--- config.mk ---
export PLATFORM = asap7
export DESIGN_NAME = arccos_bisect
export DESIGN_NICKNAME = d
export VERILOG_FILES = /design/src/rtl/arccos_bisect.sv
export SDC_FILE = /design/constraint.sdc
export NUM_CORES = 1
export LEC_CHECK = 0
export ABC_AREA = 1
export BUFFER_PORTS_ARGS = -buffer_cell BUFx2_ASAP7_75t_R
export CAP_MARGIN = 10
export CORE_MARGIN = 2
export CORE_UTILIZATION = 45
export CORNER = TC
export CTS_BUF_LIST = BUFx4_ASAP7_75t_R BUFx8_ASAP7_75t_R
export DETAILED_ROUTE_END_ITERATION = 12
export GPL_ROUTABILITY_DRIVEN = 0
export GPL_TIMING_DRIVEN = 0
export PLACE_DENSITY_LB_ADDON = 0.08
export RECOVER_POWER = 25
export SLEW_MARGIN = 5
export SYNTH_ARGS = -nofsm -noshare
export SYNTH_HDL_FRONTEND = slang
export SYNTH_SLANG_ARGS = --single-unit
--- constraint.sdc ---
# times in ps, capacitances in fF
create_clock -name clk -period 870 [get_ports clk]
set_input_delay 174 -clock clk [delete_from_list [all_inputs] [get_ports clk]]
set_output_delay 174 -clock clk [all_outputs]
set_load 2 [all_outputs]
--- src/rtl/arccos_bisect.sv ---
// arccos_bisect: sequential Q16 inverse cosine.
// Bisects [0, HALF_PI] using cos(mid) from an 8th-order Horner Taylor series.
// All multiplies share one radix-2 shift-add unit (17 add steps plus 1 writeback).
module arccos_bisect #(
   parameter int ITER    = 17,
   parameter int HALF_PI = 102944
) (
   input  logic        clk,
   input  logic        rst,
   input  logic        start,
   input  logic [16:0] y_in,
   output logic        busy,
   output logic        done,
   output logic [16:0] angle,
   output logic        sat
);

   // S_ARM is the launch cycle after acceptance; busy becomes visible as it is left.
   typedef enum logic [2:0] {
      S_IDLE,
      S_ARM,
      S_MID,
      S_MUL,
      S_CMP,
      S_DONE
   } state_t;

   state_t      state_q, state_d;
   logic [16:0] y_q, y_d;
   logic        sat_next_q, sat_next_d;
   logic [16:0] lo_q, lo_d;
   logic [16:0] hi_q, hi_d;
   logic [16:0] mid_q, mid_d;
   logic [16:0] t_q, t_d;
   // z = mid^2 reaches (pi/2)^2 ~ 2.47 in Q16, so it needs one bit more than 17.
   logic [17:0] z_q, z_d;
   logic [4:0]  cnt_q, cnt_d;
   logic [3:0]  mstep_q, mstep_d;
   logic [4:0]  mcyc_q, mcyc_d;
   logic [33:0] ma_q, ma_d;
   logic [16:0] mb_q, mb_d;
   logic [33:0] acc_q, acc_d;
   logic        busy_q, busy_d;
   logic        done_q, done_d;
   logic [16:0] angle_q, angle_d;
   logic        sat_q, sat_d;
   logic [17:0] res;

   // Horner coefficients 1/56, 1/30, 1/12, 1/2 in Q16, innermost first.
   function automatic logic [16:0] coef(input logic [1:0] k);
      case (k)
         2'd0:    coef = 17'd1170;
         2'd1:    coef = 17'd2185;
         2'd2:    coef = 17'd5461;
         default: coef = 17'd32768;
      endcase
   endfunction

   // Next-state logic for the bisection controller and the shared multiplier.
   always_comb begin
      state_d    = state_q;
      y_d        = y_q;
      sat_next_d = sat_next_q;
      lo_d       = lo_q;
      hi_d       = hi_q;
      mid_d      = mid_q;
      t_d        = t_q;
      z_d        = z_q;
      cnt_d      = cnt_q;
      mstep_d    = mstep_q;
      mcyc_d     = mcyc_q;
      ma_d       = ma_q;
      mb_d       = mb_q;
      acc_d      = acc_q;
      angle_d    = angle_q;
      sat_d      = sat_q;
      busy_d     = (state_q != S_IDLE) && (state_q != S_DONE);
      done_d     = (state_q == S_DONE);
      res        = acc_q[33:16];

      case (state_q)
         S_IDLE: begin
            // A start coinciding with the done pulse is dropped on purpose.
            if (start && !done_q) begin
               sat_next_d = (y_in > 17'd65536);
               y_d        = (y_in > 17'd65536) ? 17'd65536 : y_in;
               lo_d       = '0;
               hi_d       = 17'(HALF_PI);
               cnt_d      = '0;
               state_d    = S_ARM;
            end
         end
         S_ARM: begin
            state_d = S_MID;
         end
         S_MID: begin
            mid_d   = 17'(({1'b0, lo_q} + {1'b0, hi_q}) >> 1);
            t_d     = 17'd65536;
            ma_d    = {17'd0, mid_d};
            mb_d    = mid_d;
            acc_d   = '0;
            mcyc_d  = '0;
            mstep_d = '0;
            state_d = S_MUL;
         end
         S_MUL: begin
            if (mcyc_q != 5'd17) begin
               if (mb_q[0]) begin
                  acc_d = acc_q + ma_q;
               end
               ma_d   = ma_q << 1;
               mb_d   = mb_q >> 1;
               mcyc_d = mcyc_q + 5'd1;
            end else begin
               // Writeback: step 0 yields z, odd steps yield w, even steps yield p.
               if (mstep_q == 4'd0) begin
                  z_d = res;
               end else if (mstep_q[0] == 1'b0) begin
                  t_d = (res >= 18'd65536) ? 17'd0 : (17'd65536 - res[16:0]);
               end
               acc_d  = '0;
               mcyc_d = '0;
               if (mstep_q == 4'd8) begin
                  state_d = S_CMP;
               end else begin
                  mstep_d = mstep_q + 4'd1;
                  if (mstep_q[0] == 1'b0) begin
                     // Next is w = z * c.
                     ma_d = {16'd0, (mstep_q == 4'd0) ? res : z_q};
                     mb_d = coef(mstep_d[2:1]);
                  end else begin
                     // Next is p = w * t, w being the value just produced.
                     ma_d = {16'd0, res};
                     mb_d = t_q;
                  end
               end
            end
         end
         S_CMP: begin
            if (t_q > y_q) begin
               lo_d = mid_q;
            end else begin
               hi_d = mid_q;
            end
            cnt_d = cnt_q + 5'd1;
            if (cnt_d == 5'(ITER)) begin
               state_d = S_DONE;
            end else begin
               state_d = S_MID;
            end
         end
         S_DONE: begin
            angle_d = lo_q;
            sat_d   = sat_next_q;
            state_d = S_IDLE;
         end
         default: begin
            state_d = S_IDLE;
         end
      endcase
   end

   // State and registered outputs; reset aborts any request without a done.
   always_ff @(posedge clk or posedge rst) begin
      if (rst) begin
         state_q    <= S_IDLE;
         y_q        <= '0;
         sat_next_q <= 1'b0;
         lo_q       <= '0;
         hi_q       <= '0;
         mid_q      <= '0;
         t_q        <= '0;
         z_q        <= '0;
         cnt_q      <= '0;
         mstep_q    <= '0;
         mcyc_q     <= '0;
         ma_q       <= '0;
         mb_q       <= '0;
         acc_q      <= '0;
         busy_q     <= 1'b0;
         done_q     <= 1'b0;
         angle_q    <= '0;
         sat_q      <= 1'b0;
      end else begin
         state_q    <= state_d;
         y_q        <= y_d;
         sat_next_q <= sat_next_d;
         lo_q       <= lo_d;
         hi_q       <= hi_d;
         mid_q      <= mid_d;
         t_q        <= t_d;
         z_q        <= z_d;
         cnt_q      <= cnt_d;
         mstep_q    <= mstep_d;
         mcyc_q     <= mcyc_d;
         ma_q       <= ma_d;
         mb_q       <= mb_d;
         acc_q      <= acc_d;
         busy_q     <= busy_d;
         done_q     <= done_d;
         angle_q    <= angle_d;
         sat_q      <= sat_d;
      end
   end

   assign busy  = busy_q;
   assign done  = done_q;
   assign angle = angle_q;
   assign sat   = sat_q;

endmodule

### Word-level counts from Yosys, hierarchy flattened

Cells that the tools add are included.

| storage, ports and cells | value |
|---|---|
| register bits after elaboration | 226 |
| latch bits | 0 |
| bits in writable memories | 0 |
| ROM bits | 0 |
| input bits | 20 |
| output and inout port bits | 20 |
| memories | 0 |

| operators by class | value |
|---|---|
| add/sub/neg operators | 6 |
| $mul | 0 |
| divide/modulo/power cells | 0 |
| magnitude comparators | 3 |
| equal/unequal tests | 21 |
| shift-type cells | 0 |
| multiplexer cells | 37 |
| bitwise gates (word level) | 1 |
| reductions and logical operators | 19 |

Operator list:

| operator | number |
|---|---|
| two-way mux 17 bit | 12 |
| two-way mux 34 bit | 4 |
| case mux 17 bit (2 select lines) | 4 |
| case mux 34 bit (2 select lines) | 2 |
| case mux 16 bit (3 select lines) | 1 |
| two-way mux 18 bit | 2 |
| adder 34 bit | 1 |
| case mux 5 bit (2 select lines) | 2 |
| adder 17 x 17 -> 18 bit | 1 |
| >= comparator 18 x 17 -> 1 bit, second input constant | 1 |
| > comparator 17 bit | 1 |
| > comparator 17 bit, second input constant | 1 |
| subtractor 17 bit, first input constant | 1 |
| != test 2 bit, second input constant | 8 |
| case mux 3 bit (5 select lines) | 1 |
| two-way mux 3 bit | 4 |
| AND reduction 3 bit | 4 |
| adder 5 x 1 -> 5 bit, second input constant | 2 |
| two-way mux 5 bit | 2 |
| AND reduction 2 bit | 5 |
| != test 3 bit, second input constant | 3 |
| two-way mux 4 bit | 2 |
| case mux 4 bit (2 select lines) | 1 |
| equality test 3 x 2 -> 1 bit, second input constant | 2 |
| other kinds (17) | 20 |

### Depth between registers and ports, before layout

Gate-level depths: netlist of run 1.

| logic depth | value |
|---|---|
| word-level depth | 7 |
| depth in mapped cells | 12 |
| mapped depth without buffers | 12 |

### Worst setup path before layout of run 1

OpenSTA, ideal clock, no wires.

| timing path | value |
|---|---|
| path type | input -> register |
| start | in start |
| end | reg y_q[10] |
| setup time | 26.8 ps |
| data arrival time | 380.3 ps |
| required time | 843.2 ps |
| slack | 462.9 ps |
| stages on the path | 9 |
| path buffers | 2 |
| path through | INVx1 -> OA211x2 -> OR3x1 -> BUFx3 -> NOR2x2 -> INVx3 -> AO21x1 -> BUFx4f -> OAI22x1 |

| between the ends | value |
|---|---|
| word-level cells in the longest chain between the ends | 2 |

Ends and longest elaborated chain:

| what | RTL line | source |
|---|---|---|
| start: declaration | 10 | `input logic start,` |
| logical AND 1 bit | 84 | `if (start && !done_q) begin` |
| AND reduction 2 bit (no line) | - |  |
| end signal: assignment | 186 | `y_q <= y_d;` |
| end: declaration | 29 | `logic [16:0] y_q, y_d;` |

No other way between the ends.
A chain may end at the register's enable or synchronous reset.

==> impl_metrics.json, run 1 <==
{
  "wl_per_cell_um": 2.39,
  "path_clk_slew_ps": 14,
  "synth_xor_area_share_pct": 5.34,
  "ys_seq_area_share_pct": 39.1,
  "fin_nets": 1981,
  "fmax_ghz": 1.74,
  "yosysMostFrequentCell": "INVx1",
  "cp_slowest_cell": "BUFx2",
  "cts_tree": "built",
  "post-cts-setup-buffers": 0,
  "cts.path.max_buffers": 3,
  "die-area_um2": 679,
  "fin_crit_ps": 576,
  "row_count": 81,
  "clockPowerShare_pct": 57.6,
  "grt_max_degree": 55,
  "p_sw_uw": 135,
  "syn_area_per_cell_um2": 0.132,
  "holdWs_ps": 57.8,
  "antenna_cells": 0,
  "wirelength_um": 5120,
  "cts_hold_buf": 0,
  "seq_power_share_pct": 37.8,
  "clock-sinks": 226,
  "totalPowerFinal_uw": 497,
  "setup_viol": 0,
  "crit_top_cell": "BUFx2",
  "synth_comb_area_leader": "compound AO/OA/AOI/OAI gates",
  "routed_via_density": 7.30,
  "h-tree-depth": 1,
  "crit_path_max_fanout": 54,
  "p_leak_uw": 0.215,
  "synthTopCellsByArea": "DFFASRHQNx1 (39%), AO21x1 (6.9%), NOR2x1 (6.7%), NAND2x1 (5.3%), AND2x2 (5.2%)",
  "synth-compound-area-share_pct": 25.8,
  "die_h_um": 26.1,
  "core_um2": 481,
  "yosys.area_share.simple_pct": 21.8,
  "max_cap_viol_count": 0,
  "synth_top_area_share_pct": 39.1,
  "critical_path_required_ps": 979,
  "grt_pass1_vias": 14100,
  "m4_wirelength_um": 365,
  "combPwrFrac_pct": 4.6,
  "path_buf_inv": 6,
  "cp-start-kind": "input pin",
  "fin_util_pct": 51.1,
  "crit_chain": "BUFx2 > INVx1 > BUFx2 > BUFx2 > BUFx16f > BUFx24",
  "yosys-top-cells-count": "INVx1 (240), DFFASRHQNx1 (226), AO21x1 (174), NOR2x1 (167), NAND2x1 (132)",
  "drt_iter0_drc": 281,
  "routed-wl-m3_um": 2500,
  "portBuffers": 39,
  "drive_gt1_share_pct": 23.2,
  "m2_length_um": 2160,
  "ys_seq_elements": 226,
  "min_period_over_period_pct": 66.2,
  "maxSlewViolCount": 0,
  "pin_count": 40,
  "crit_family": "buffers and inverters",
  "grt-ovfl-total": 0,
  "dr.pass1.iters": 5,
  "status": "complete, no violations",
  "intPower_uw": 362,
  "clk_latency_ps": 88,
  "synthArstFlopShare_pct": 100,
  "crit_path_end_kind": "asynchronous set/reset pin",
  "p_sw_share_pct": 27.1,
  "final_hold_viol_count": 0,
  "place_worst_setup_slack_ps": 418,
  "synth_ff_type": "DFFASRHQNx1",
  "worstMarginPinSlew_ps": 302,
  "grt_pass1_wl_um": 7800,
  "p_per_area_nw_per_um2": 2030,
  "cts-root-buf": "BUFx8",
  "synth_cell_types": 46,
  "post_cts_resized": 0,
  "synth_fa_ha_area_share_pct": 0.306,
  "vias": 15600,
  "regArea_um2": 85.7,
  "die_w_um": 26.1,
  "skew_ps": 7.42,
  "synthesis.instances": 1658,
  "synth_area_leader_cell": "DFFASRHQNx1",
  "areaGrowthSynthToFinish_pct": 12.1,
  "syn-cell-area_um2": 219,
  "dp_hpwl_um": 4060,
  "worstPathArrival_ps": 685,
  "relSlewSlack_pct": 5.57,
  "drc": 0,
  "cpPeakStageDelay_ps": 112,
  "setup_slack_ps": 294,
  "fill_cells": 2641,
  "hold_path_class": "reg2reg",
  "cts_inserted_buffers": 30,
  "yosys_warnings": 1,
  "final_antenna_net_count": 0,
  "peakVddDrop_mv": 1.50,
  "multiInputGateArea_um2": 117,
  "path_class": "in2async",
  "start_util_pct": 45.6,
  "rsz0062_at_grt": "false",
  "grtUsageTotal_pct": 8.95
}
==> flip-flops by register name (all words and copies together), names as in the netlist, 3 cells and up <==
name / flops
hi_q: 17
lo_q: 17
mb_q: 17
acc_q: 34
ma_q: 34
mcyc_q: 5
mstep_q: 4
mid_q: 17
state_q: 3
y_q: 17
t_q: 17
angle: 17
cnt_q: 5
z_q: 18
==> power by group through the flow <==
stage | Clock (µW) | Sequential [µW] | Combinational (µW)
3_3_place_gp | 0 | 194 | 20.9
5_1_grt | 302 | 188 | 24.5
4_1_cts | 291 | 188 | 24.3
2_1_floorplan | 0 | 193 | 17.5
3_5_place_dp | 0 | 192 | 24.3
6_report | 287 | 188 | 22.7
==> metrics by stage <==
stage | cell area, µm² | setup TNS (ps) | std cells
after detailed placement | 239 | 0 | 2089
after global routing | 246 | 0 | 2143
final | 246 | 0 | 2143
after floorplan | 229 | 0 | 1883
after CTS | 247 | 0 | 2143
after global placement | 236 | -31398 | 2084
==> metal layers <==
layer / part of all wire, % / track usage, %
M7: 0 / 0
M6: 0 / 0
M5: 1.8 / 1.28
M4: 7.1 / 1.47
M3: 49 / 18.2
M2: 42 / 22.5
==> final cells by class <==
cell class              count  area share [%]
clock buffers              48            3.15
clock inverters             6           0.148
multi-input cells        1116            47.5
inverters                 249            4.53
well taps                 162            1.92
tie cells                 226            4.03
repair buffers             44            1.56
flip-flops and latches    226            34.9
plain buffers              66            2.23
==> placed cells by master, fill, tap and decap left out, drive strengths merged, types with 65 or more instances in the layout <==
cell type / instances
AND2: 130
INV: 255
NOR2: 170
BUF: 158
AO21: 174
DFFASRHQN: 226
NAND2: 134
OAI21: 94
XOR2: 65
TIEHI: 226
AOI21: 86
==> logic make-up (layout without fill, tap and decap cells) <==
group | count (synthesis) | in the layout
simple gates | 524 | 524
compound gates | 515 | 515
buf+inv | 315 | 413
flops | 226 | 226
xor+xnor | 73 | 73
fa+ha+maj | 4 | 4
other cells | 1 | 226
==> final timing paths <==
check | endpoint | startpoint | depth (start not counted) | slack, ps
setup / recovery | y_q[3]$_DFFE_PP0P_ | rst | 6 | 294
hold / removal | hi_q[0]$_DFFE_PP0P_ | hi_q[0]$_DFFE_PP0P_ | 1 | 58
setup reg to reg | acc_q[10]$_DFFE_PP0P_ | state_q[1]$_DFFE_PP0P_ | 10 | 478
hold reg to reg | hi_q[0]$_DFFE_PP0P_ | hi_q[0]$_DFFE_PP0P_ | 1 | 58
max in group clk | acc_q[10]$_DFFE_PP0P_ | state_q[1]$_DFFE_PP0P_ | 10 | 478
min in group asynchronous | acc_q[8]$_DFFE_PP0P_ | rst | 2 | 154
Power figures use the tool's default switching activity.
==> run 2: changes to the inputs <==
Clock period 870 ps to 596 ps, I/O delays scaled along.
==> run 2 against run 1 <==
  * The flow now finishes with violations (slew limit)
  * First-iteration DRC count up 24%
  * Sequential share of layout area up 0.13 points
  * Global-route usage about the same
  * Core utilization down 0.19 points
  * Clock power up 41%
  * Setup slack worse by 150 ps
  * Combinational power up 42%
  * Routed wire length down 0.37%
  * Sequential power up 46%
  * Die area unchanged
  * Via count down 1.2%
  * Worst hold slack worse by 9.0 ps
  * Critical endpoint is now y_q[11]$_DFFE_PP0P_
  * Largest power group unchanged
  * Highest routed layer unchanged
==> impl_metrics.json, run 2 (synthesis gave the netlist of run 1 again) <==
{
  "grt_pass1_vias": 14000,
  "min_period_over_period_pct": 76.3,
  "row_count": 81,
  "crit_top_cell": "BUFx2",
  "post-cts-setup-buffers": 0,
  "critical_path_required_ps": 705,
  "whs_path_depth": 3,
  "vias": 15500,
  "skew_ps": 7.28,
  "reg2reg_depth": 10,
  "relSlewSlack_pct": -22.4,
  "cts_tree": "built",
  "crit_path_end_kind": "asynchronous set/reset pin",
  "fin_crit_ps": 455,
  "use_m3_pct": 18.2,
  "reg_top3": "acc_q x34, ma_q x34, z_q x18",
  "cp_slowest_cell": "BUFx2",
  "start_util_pct": 45.6,
  "layout_commonest_cell": "INVx1",
  "grtUsageTotal_pct": 8.95,
  "maxSlewViolCount": 112,
  "clk_latency_ps": 89,
  "drc": 0,
  "holdWs_ps": 48.9,
  "fin_nets": 1978,
  "dr.pass1.iters": 7,
  "grt.busiest_layer": "M2",
  "final_antenna_net_count": 0,
  "finalSetupTns_ps": 0,
  "grtUsagem4_pct": 1.57,
  "path_class": "in2async",
  "p_sw_share_pct": 27.7,
  "max_cap_viol_count": 0,
  "grt_max_degree": 73,
  "core_um2": 481,
  "cpPeakStageDelay_ps": 158,
  "setup_viol": 0,
  "rsz0062_at_grt": "false",
  "status": "finished, violations left",
  "cts.path.max_buffers": 3,
  "final_hold_viol_count": 0,
  "clock-sinks": 226,
  "die_w_um": 26.1,
  "drive_gt1_share_pct": 22.9,
  "wl_per_cell_um": 2.39,
  "crit_chain": "BUFx2 > INVx1 > BUFx2 > BUFx24",
  "p_leak_uw": 0.213,
  "grt_pass1_wl_um": 7790,
  "dp_hpwl_um": 4030,
  "path_clk_slew_ps": 15,
  "h-tree-depth": 1,
  "seq_power_share_pct": 38.6,
  "grt-ovfl-total": 0,
  "hold_path_class": "in2reg",
  "peakVddDrop_mv": 1.95,
  "routed_via_density": 7.24,
  "cts-root-buf": "BUFx8",
  "intPower_uw": 514,
  "rr_startpoint": "state_q[1]$_DFFE_PP0P_",
  "cts_inserted_buffers": 29,
  "cts_hold_buf": 0,
  "clockPowerShare_pct": 56.9,
  "most-common-layout-cells": "INVx1 (240), DFFASRHQNx1 (226), TIEHIx1 (226)",
  "crit_start": "rst",
  "antenna_cells": 0,
  "p_sw_uw": 197,
  "portBuffers": 39,
  "p_per_area_nw_per_um2": 2910,
  "cp-start-kind": "input pin",
  "use_m2_pct": 22.6,
  "worstPathArrival_ps": 564,
  "die-area_um2": 679,
  "worstMarginPinSlew_ps": 392,
  "areaGrowthSynthToFinish_pct": 11.7,
  "die_h_um": 26.1,
  "crit_path_max_fanout": 72,
  "drt_iter0_drc": 349,
  "wirelength_um": 5100,
  "hold_start": "y_in[14]",
  "post_cts_resized": 0,
  "pin_count": 40,
  "violations": "slew limit",
  "combPwrFrac_pct": 4.5,
  "fmax_ghz": 2.20
}
[run 2: cell types whose count changed in the layout (fill, tap and decap cells not counted), sizes merged]
cell,delta
INV,-2
BUF,-5
[run 2: path summary, 6_finish.rpt]
check                      slack, ps               endpoint
max                              141    y_q[11]$_DFFE_PP0P_
min                               49    y_q[14]$_DFFE_PP0P_
max reg2reg                      203  acc_q[12]$_DFFE_PP0P_
min reg2reg                       59    hi_q[0]$_DFFE_PP0P_
max in group clk                 203  acc_q[12]$_DFFE_PP0P_
min in group asynchronous        110   angle[0]$_DFFE_PP0P_
[run 2: final cells by class]
type | instances | area (µm²)
Fill cell | 2619 | 236
Multi-Input combinational cell | 1116 | 117
Sequential cell | 226 | 85.7
Inverter | 249 | 11.1
Tie cell | 226 | 9.89
Clock buffer | 45 | 7.29
Buffer | 66 | 5.48
Tap cell | 162 | 4.72
Timing Repair Buffer | 42 | 3.43
Clock inverter | 4 | 0.306
[run 2: worst max-delay path: cells and delay by family]
family	cells	cell delay, ps
buffers and inverters	4	378
[run 2: per-stage QoR]
| stage | std cells | cell area (µm²) | util, % | setup WS [ps] | power (µW) |
|---|---|---|---|---|---|
| 5_1_grt | 2136 | 245 | 50.9 | 109 | 734 |
| 2_1_floorplan | 1883 | 229 | - | 174 | 306 |
| 6_report | 2136 | 245 | 50.9 | 141 | 711 |
| 3_3_place_gp | 2084 | 236 | 49.2 | 24.3 | 312 |
| 3_5_place_dp | 2087 | 238 | 49.5 | 199 | 315 |
| 4_1_cts | 2136 | 245 | 51.1 | 207 | 716 |
[run 2: metal layers]
layer | part of all wire [%] | wire length (µm)
M2 | 41 | 2110
M3 | 49 | 2490
M4 | 8.3 | 421
M5 | 1.4 | 72
M6 | 0 | 0
M7 | 0 | 0
[run 2: power by group through the flow]
stage               clock network, µW  registers (µW)  logic [µW]
floorplan                           0             281        25.4
global placement                    0             282        30.6
detailed placement                  0             281        33.8
CTS                               408             274        33.9
global route                      425             274        34.9
finish                            404             274        32.2
==> run 3: changes to the inputs <==
Settings changed: ABC_AREA 1 to 0.
Clock period 596 ps to 470 ps, I/O delays scaled along.
==> run 3 against run 2 <==
  * Sequential power grew to 3.4 times the previous value
  * Highest routed layer unchanged
  * Routed wire length grew 4.7%
  * The run still ends with slew limit unresolved
  * Global-route usage is essentially flat
  * Area after synthesis grew 1.6%
  * Power grew to 4.4 times the previous value
  * Sequential cell count is the same
  * Critical path type is now reg2reg
  * Worst hold slack lost 38 ps
  * Via count grew 3.1%
  * Non-clock buffer count grew 62
==> impl_metrics.json, run 3 <==
{
  "status": "finished, violations left",
  "violations": "slew limit",
  "synth_top_area_share_pct": 38.5,
  "start_util_pct": 46.0,
  "cts_tree": "built",
  "r2r_slack_ps": 36,
  "grtUsageTotal_pct": 8.95,
  "cts.path.max_buffers": 3,
  "worst_r2r_endpoint": "ma_q[13]$_DFFE_PP0P_",
  "die_h_um": 26.2,
  "synth_area_leader_cell": "DFFASRHQNx1",
  "p_leak_uw": 0.189,
  "rsz0062_at_grt": "false",
  "core_um2": 484,
  "cts_hold_buf": 0,
  "yosys_warnings": 1,
  "antenna_cells": 0,
  "min_period_over_period_pct": 92.4,
  "critical_path_required_ps": 535,
  "path_clk_slew_ps": 14,
  "row_count": 81,
  "wirelength_um": 5340,
  "post_cts_resized": 0,
  "pin_count": 40,
  "drc": 0,
  "worstMarginPinSlew_ps": 454,
  "vias": 15900,
  "hold_path_class": "in2async",
  "dr.pass1.iters": 4,
  "most-common-layout-cells": "DFFASRHQNx1 (226), TIEHIx1 (226), BUFx2 (134)",
  "skew_ps": 7.95,
  "crit_path_end_kind": "register",
  "clock-sinks": 226,
  "synthesis.instances": 1553,
  "clk_latency_ps": 89,
  "maxSlewViolCount": 93,
  "setup_viol": 0,
  "totalPowerFinal_uw": 3160,
  "relSlewSlack_pct": -41.8,
  "grt_pass1_wl_um": 7990,
  "fin_crit_ps": 434,
  "final_hold_viol_count": 0,
  "final_area_um2": 247,
  "grt-ovfl-total": 0,
  "die_w_um": 26.2,
  "grt_max_degree": 93,
  "crit_start": "lo_q[0]$_DFFE_PP0P_",
  "ys_seq_area_share_pct": 38.5,
  "drive_gt1_share_pct": 33.2,
  "cp-start-kind": "register",
  "fill_cells": 2561,
  "grt_pass1_vias": 13700,
  "die-area_um2": 688,
  "routed_via_density": 7.87,
  "syn_area_per_cell_um2": 0.143,
  "max_cap_viol_count": 0,
  "portBuffers": 39,
  "placed_cell_area_um2": 241,
  "ys_seq_elements": 226,
  "reg_top3": "acc_q x34, ma_q x34, z_q x18",
  "drt_iter0_drc": 351,
  "synthArstFlopShare_pct": 100,
  "path_class": "reg2reg",
  "h-tree-depth": 1,
  "peakVddDrop_mv": 3.39,
  "synthTopCellsByArea": "DFFASRHQNx1 (39%), AO21x1 (4.5%), NAND2x1 (4.3%), XOR2x2 (4.3%), XNOR2x2 (4.0%)",
  "fin_nets": 1873,
  "regArea_um2": 85.7,
  "areaGrowthSynthToFinish_pct": 11.2,
  "dp_hpwl_um": 4040,
  "synth_ff_type": "DFFASRHQNx1",
  "worstPathArrival_ps": 499,
  "crit_path_max_fanout": 4,
  "rr_startpoint": "lo_q[0]$_DFFE_PP0P_",
  "multiInputGateArea_um2": 121,
  "reg2reg_depth": 11,
  "cts_inserted_buffers": 30,
  "yosysMostFrequentCell": "DFFASRHQNx1",
  "p_per_area_nw_per_um2": 12800,
  "cts-root-buf": "BUFx8",
  "synth_cell_types": 53,
  "post-cts-setup-buffers": 0,
  "final_antenna_net_count": 0,
  "crit_end": "ma_q[13]$_DFFE_PP0P_",
  "wl_per_cell_um": 2.64,
  "fmax_ghz": 2.30,
  "yosys-top-cells-count": "DFFASRHQNx1 (226), AO21x1 (114), INVx1 (114), NAND2x1 (110), BUFx2 (93)",
  "syn-cell-area_um2": 223
}
[run 3: changes by cell type after synthesis, moves of 21 or more]
cell / change
NOR2x1: -133
INVx1: -126
AND2x2: -73
AO21x1: -60
AND3x1: +54
BUFx2: +51
XNOR2x2: +47
OA21x2: +42
OR2x2: +38
MAJx2: +34
AND4x1: +23
NAND2x1: -22
AOI21x1: -21
[run 3: power by group]
group / total, µW / internal, µW / leakage [µW] / switching (µW)
registers: 942 / 763 / 0.0364 / 179
clock network: 487 / 278 / 0.00937 / 209
logic: 1730 / 832 / 0.144 / 895
[run 3: how the worst min path moves through the flow]
| stage | to | depth (start not counted) | start | slack [ps] |
|---|---|---|---|---|
| 2_1_floorplan | mb_q[9]$_DFFE_PP0P_ | 1 | mb_q[9]$_DFFE_PP0P_ | 55 |
| 3_3_place_gp | z_q[13]$_DFFE_PP0P_ | 1 | z_q[13]$_DFFE_PP0P_ | 57 |
| 3_5_place_dp | mb_q[15]$_DFFE_PP0P_ | 1 | mb_q[15]$_DFFE_PP0P_ | 57 |
| 4_1_cts | y_q[13]$_DFFE_PP0P_ | 2 | y_in[13] | 20 |
| 5_1_grt | y_q[12]$_DFFE_PP0P_ | 2 | rst | 6 |
| 6_report | y_q[12]$_DFFE_PP0P_ | 2 | rst | 11 |
[run 3: through the flow]
step                      hold slack [ps]  std cells  setup slack, ps  TNS, ps  utilization [%]
final                                10.5       2024             35.9        0             51.1
after global routing                 5.72       2024             26.3        0             51.1
after CTS                            19.8       2024             36.0        0             51.2
after detailed placement             57.5       1981             38.7        0             49.8
after global placement               56.8       1979            -60.2    -9504             49.6
after floorplan                      54.7       1778             73.5        0                -
[run 3: kinds of logic after synthesis]
| logic type | Yosys count | synth area share (%) |
|---|---|---|
| AO/OA/AOI/OAI | 490 | 25.6 |
| XOR/XNOR | 119 | 8.60 |
| adder cells (fa/ha/maj) | 38 | 2.31 |
| buffers and inverters | 244 | 7.08 |
| flip-flops | 226 | 38.5 |
| other | 1 | 0.0197 |
| AND/OR/NAND/NOR | 435 | 17.9 |
[run 3: cell type report]
type,count,share of cell area [%]
plain buffers,129,4.33
well taps,162,1.91
flip-flops and latches,226,34.6
clock buffers,42,2.76
inverters,115,2.08
multi-input cells,1082,48.9
tie cells,226,4.00
repair buffers,41,1.21
clock inverters,1,0.141
[run 3: worst max-delay path: stages (launching register included)]
cell	delay [ps]
DFFASRHQNx1	82
NOR2x1	27
FAx1	37
MAJx2	35
OA21x2	24
OA31x2	33
OA21x2	29
OA21x2	25
XOR2x2	29
OR2x2	31
OA211x2	41
OAI22x1	15
[run 3: layer usage]
metal	GRT usage, %	up-vias	wire length, µm
M2	22.3	9267	2160
M3	18.5	809	2660
M1	-	5765	-
M5	1.38	0	118
M6	0	0	0
M7	0	-	0
M4	1.36	93	396
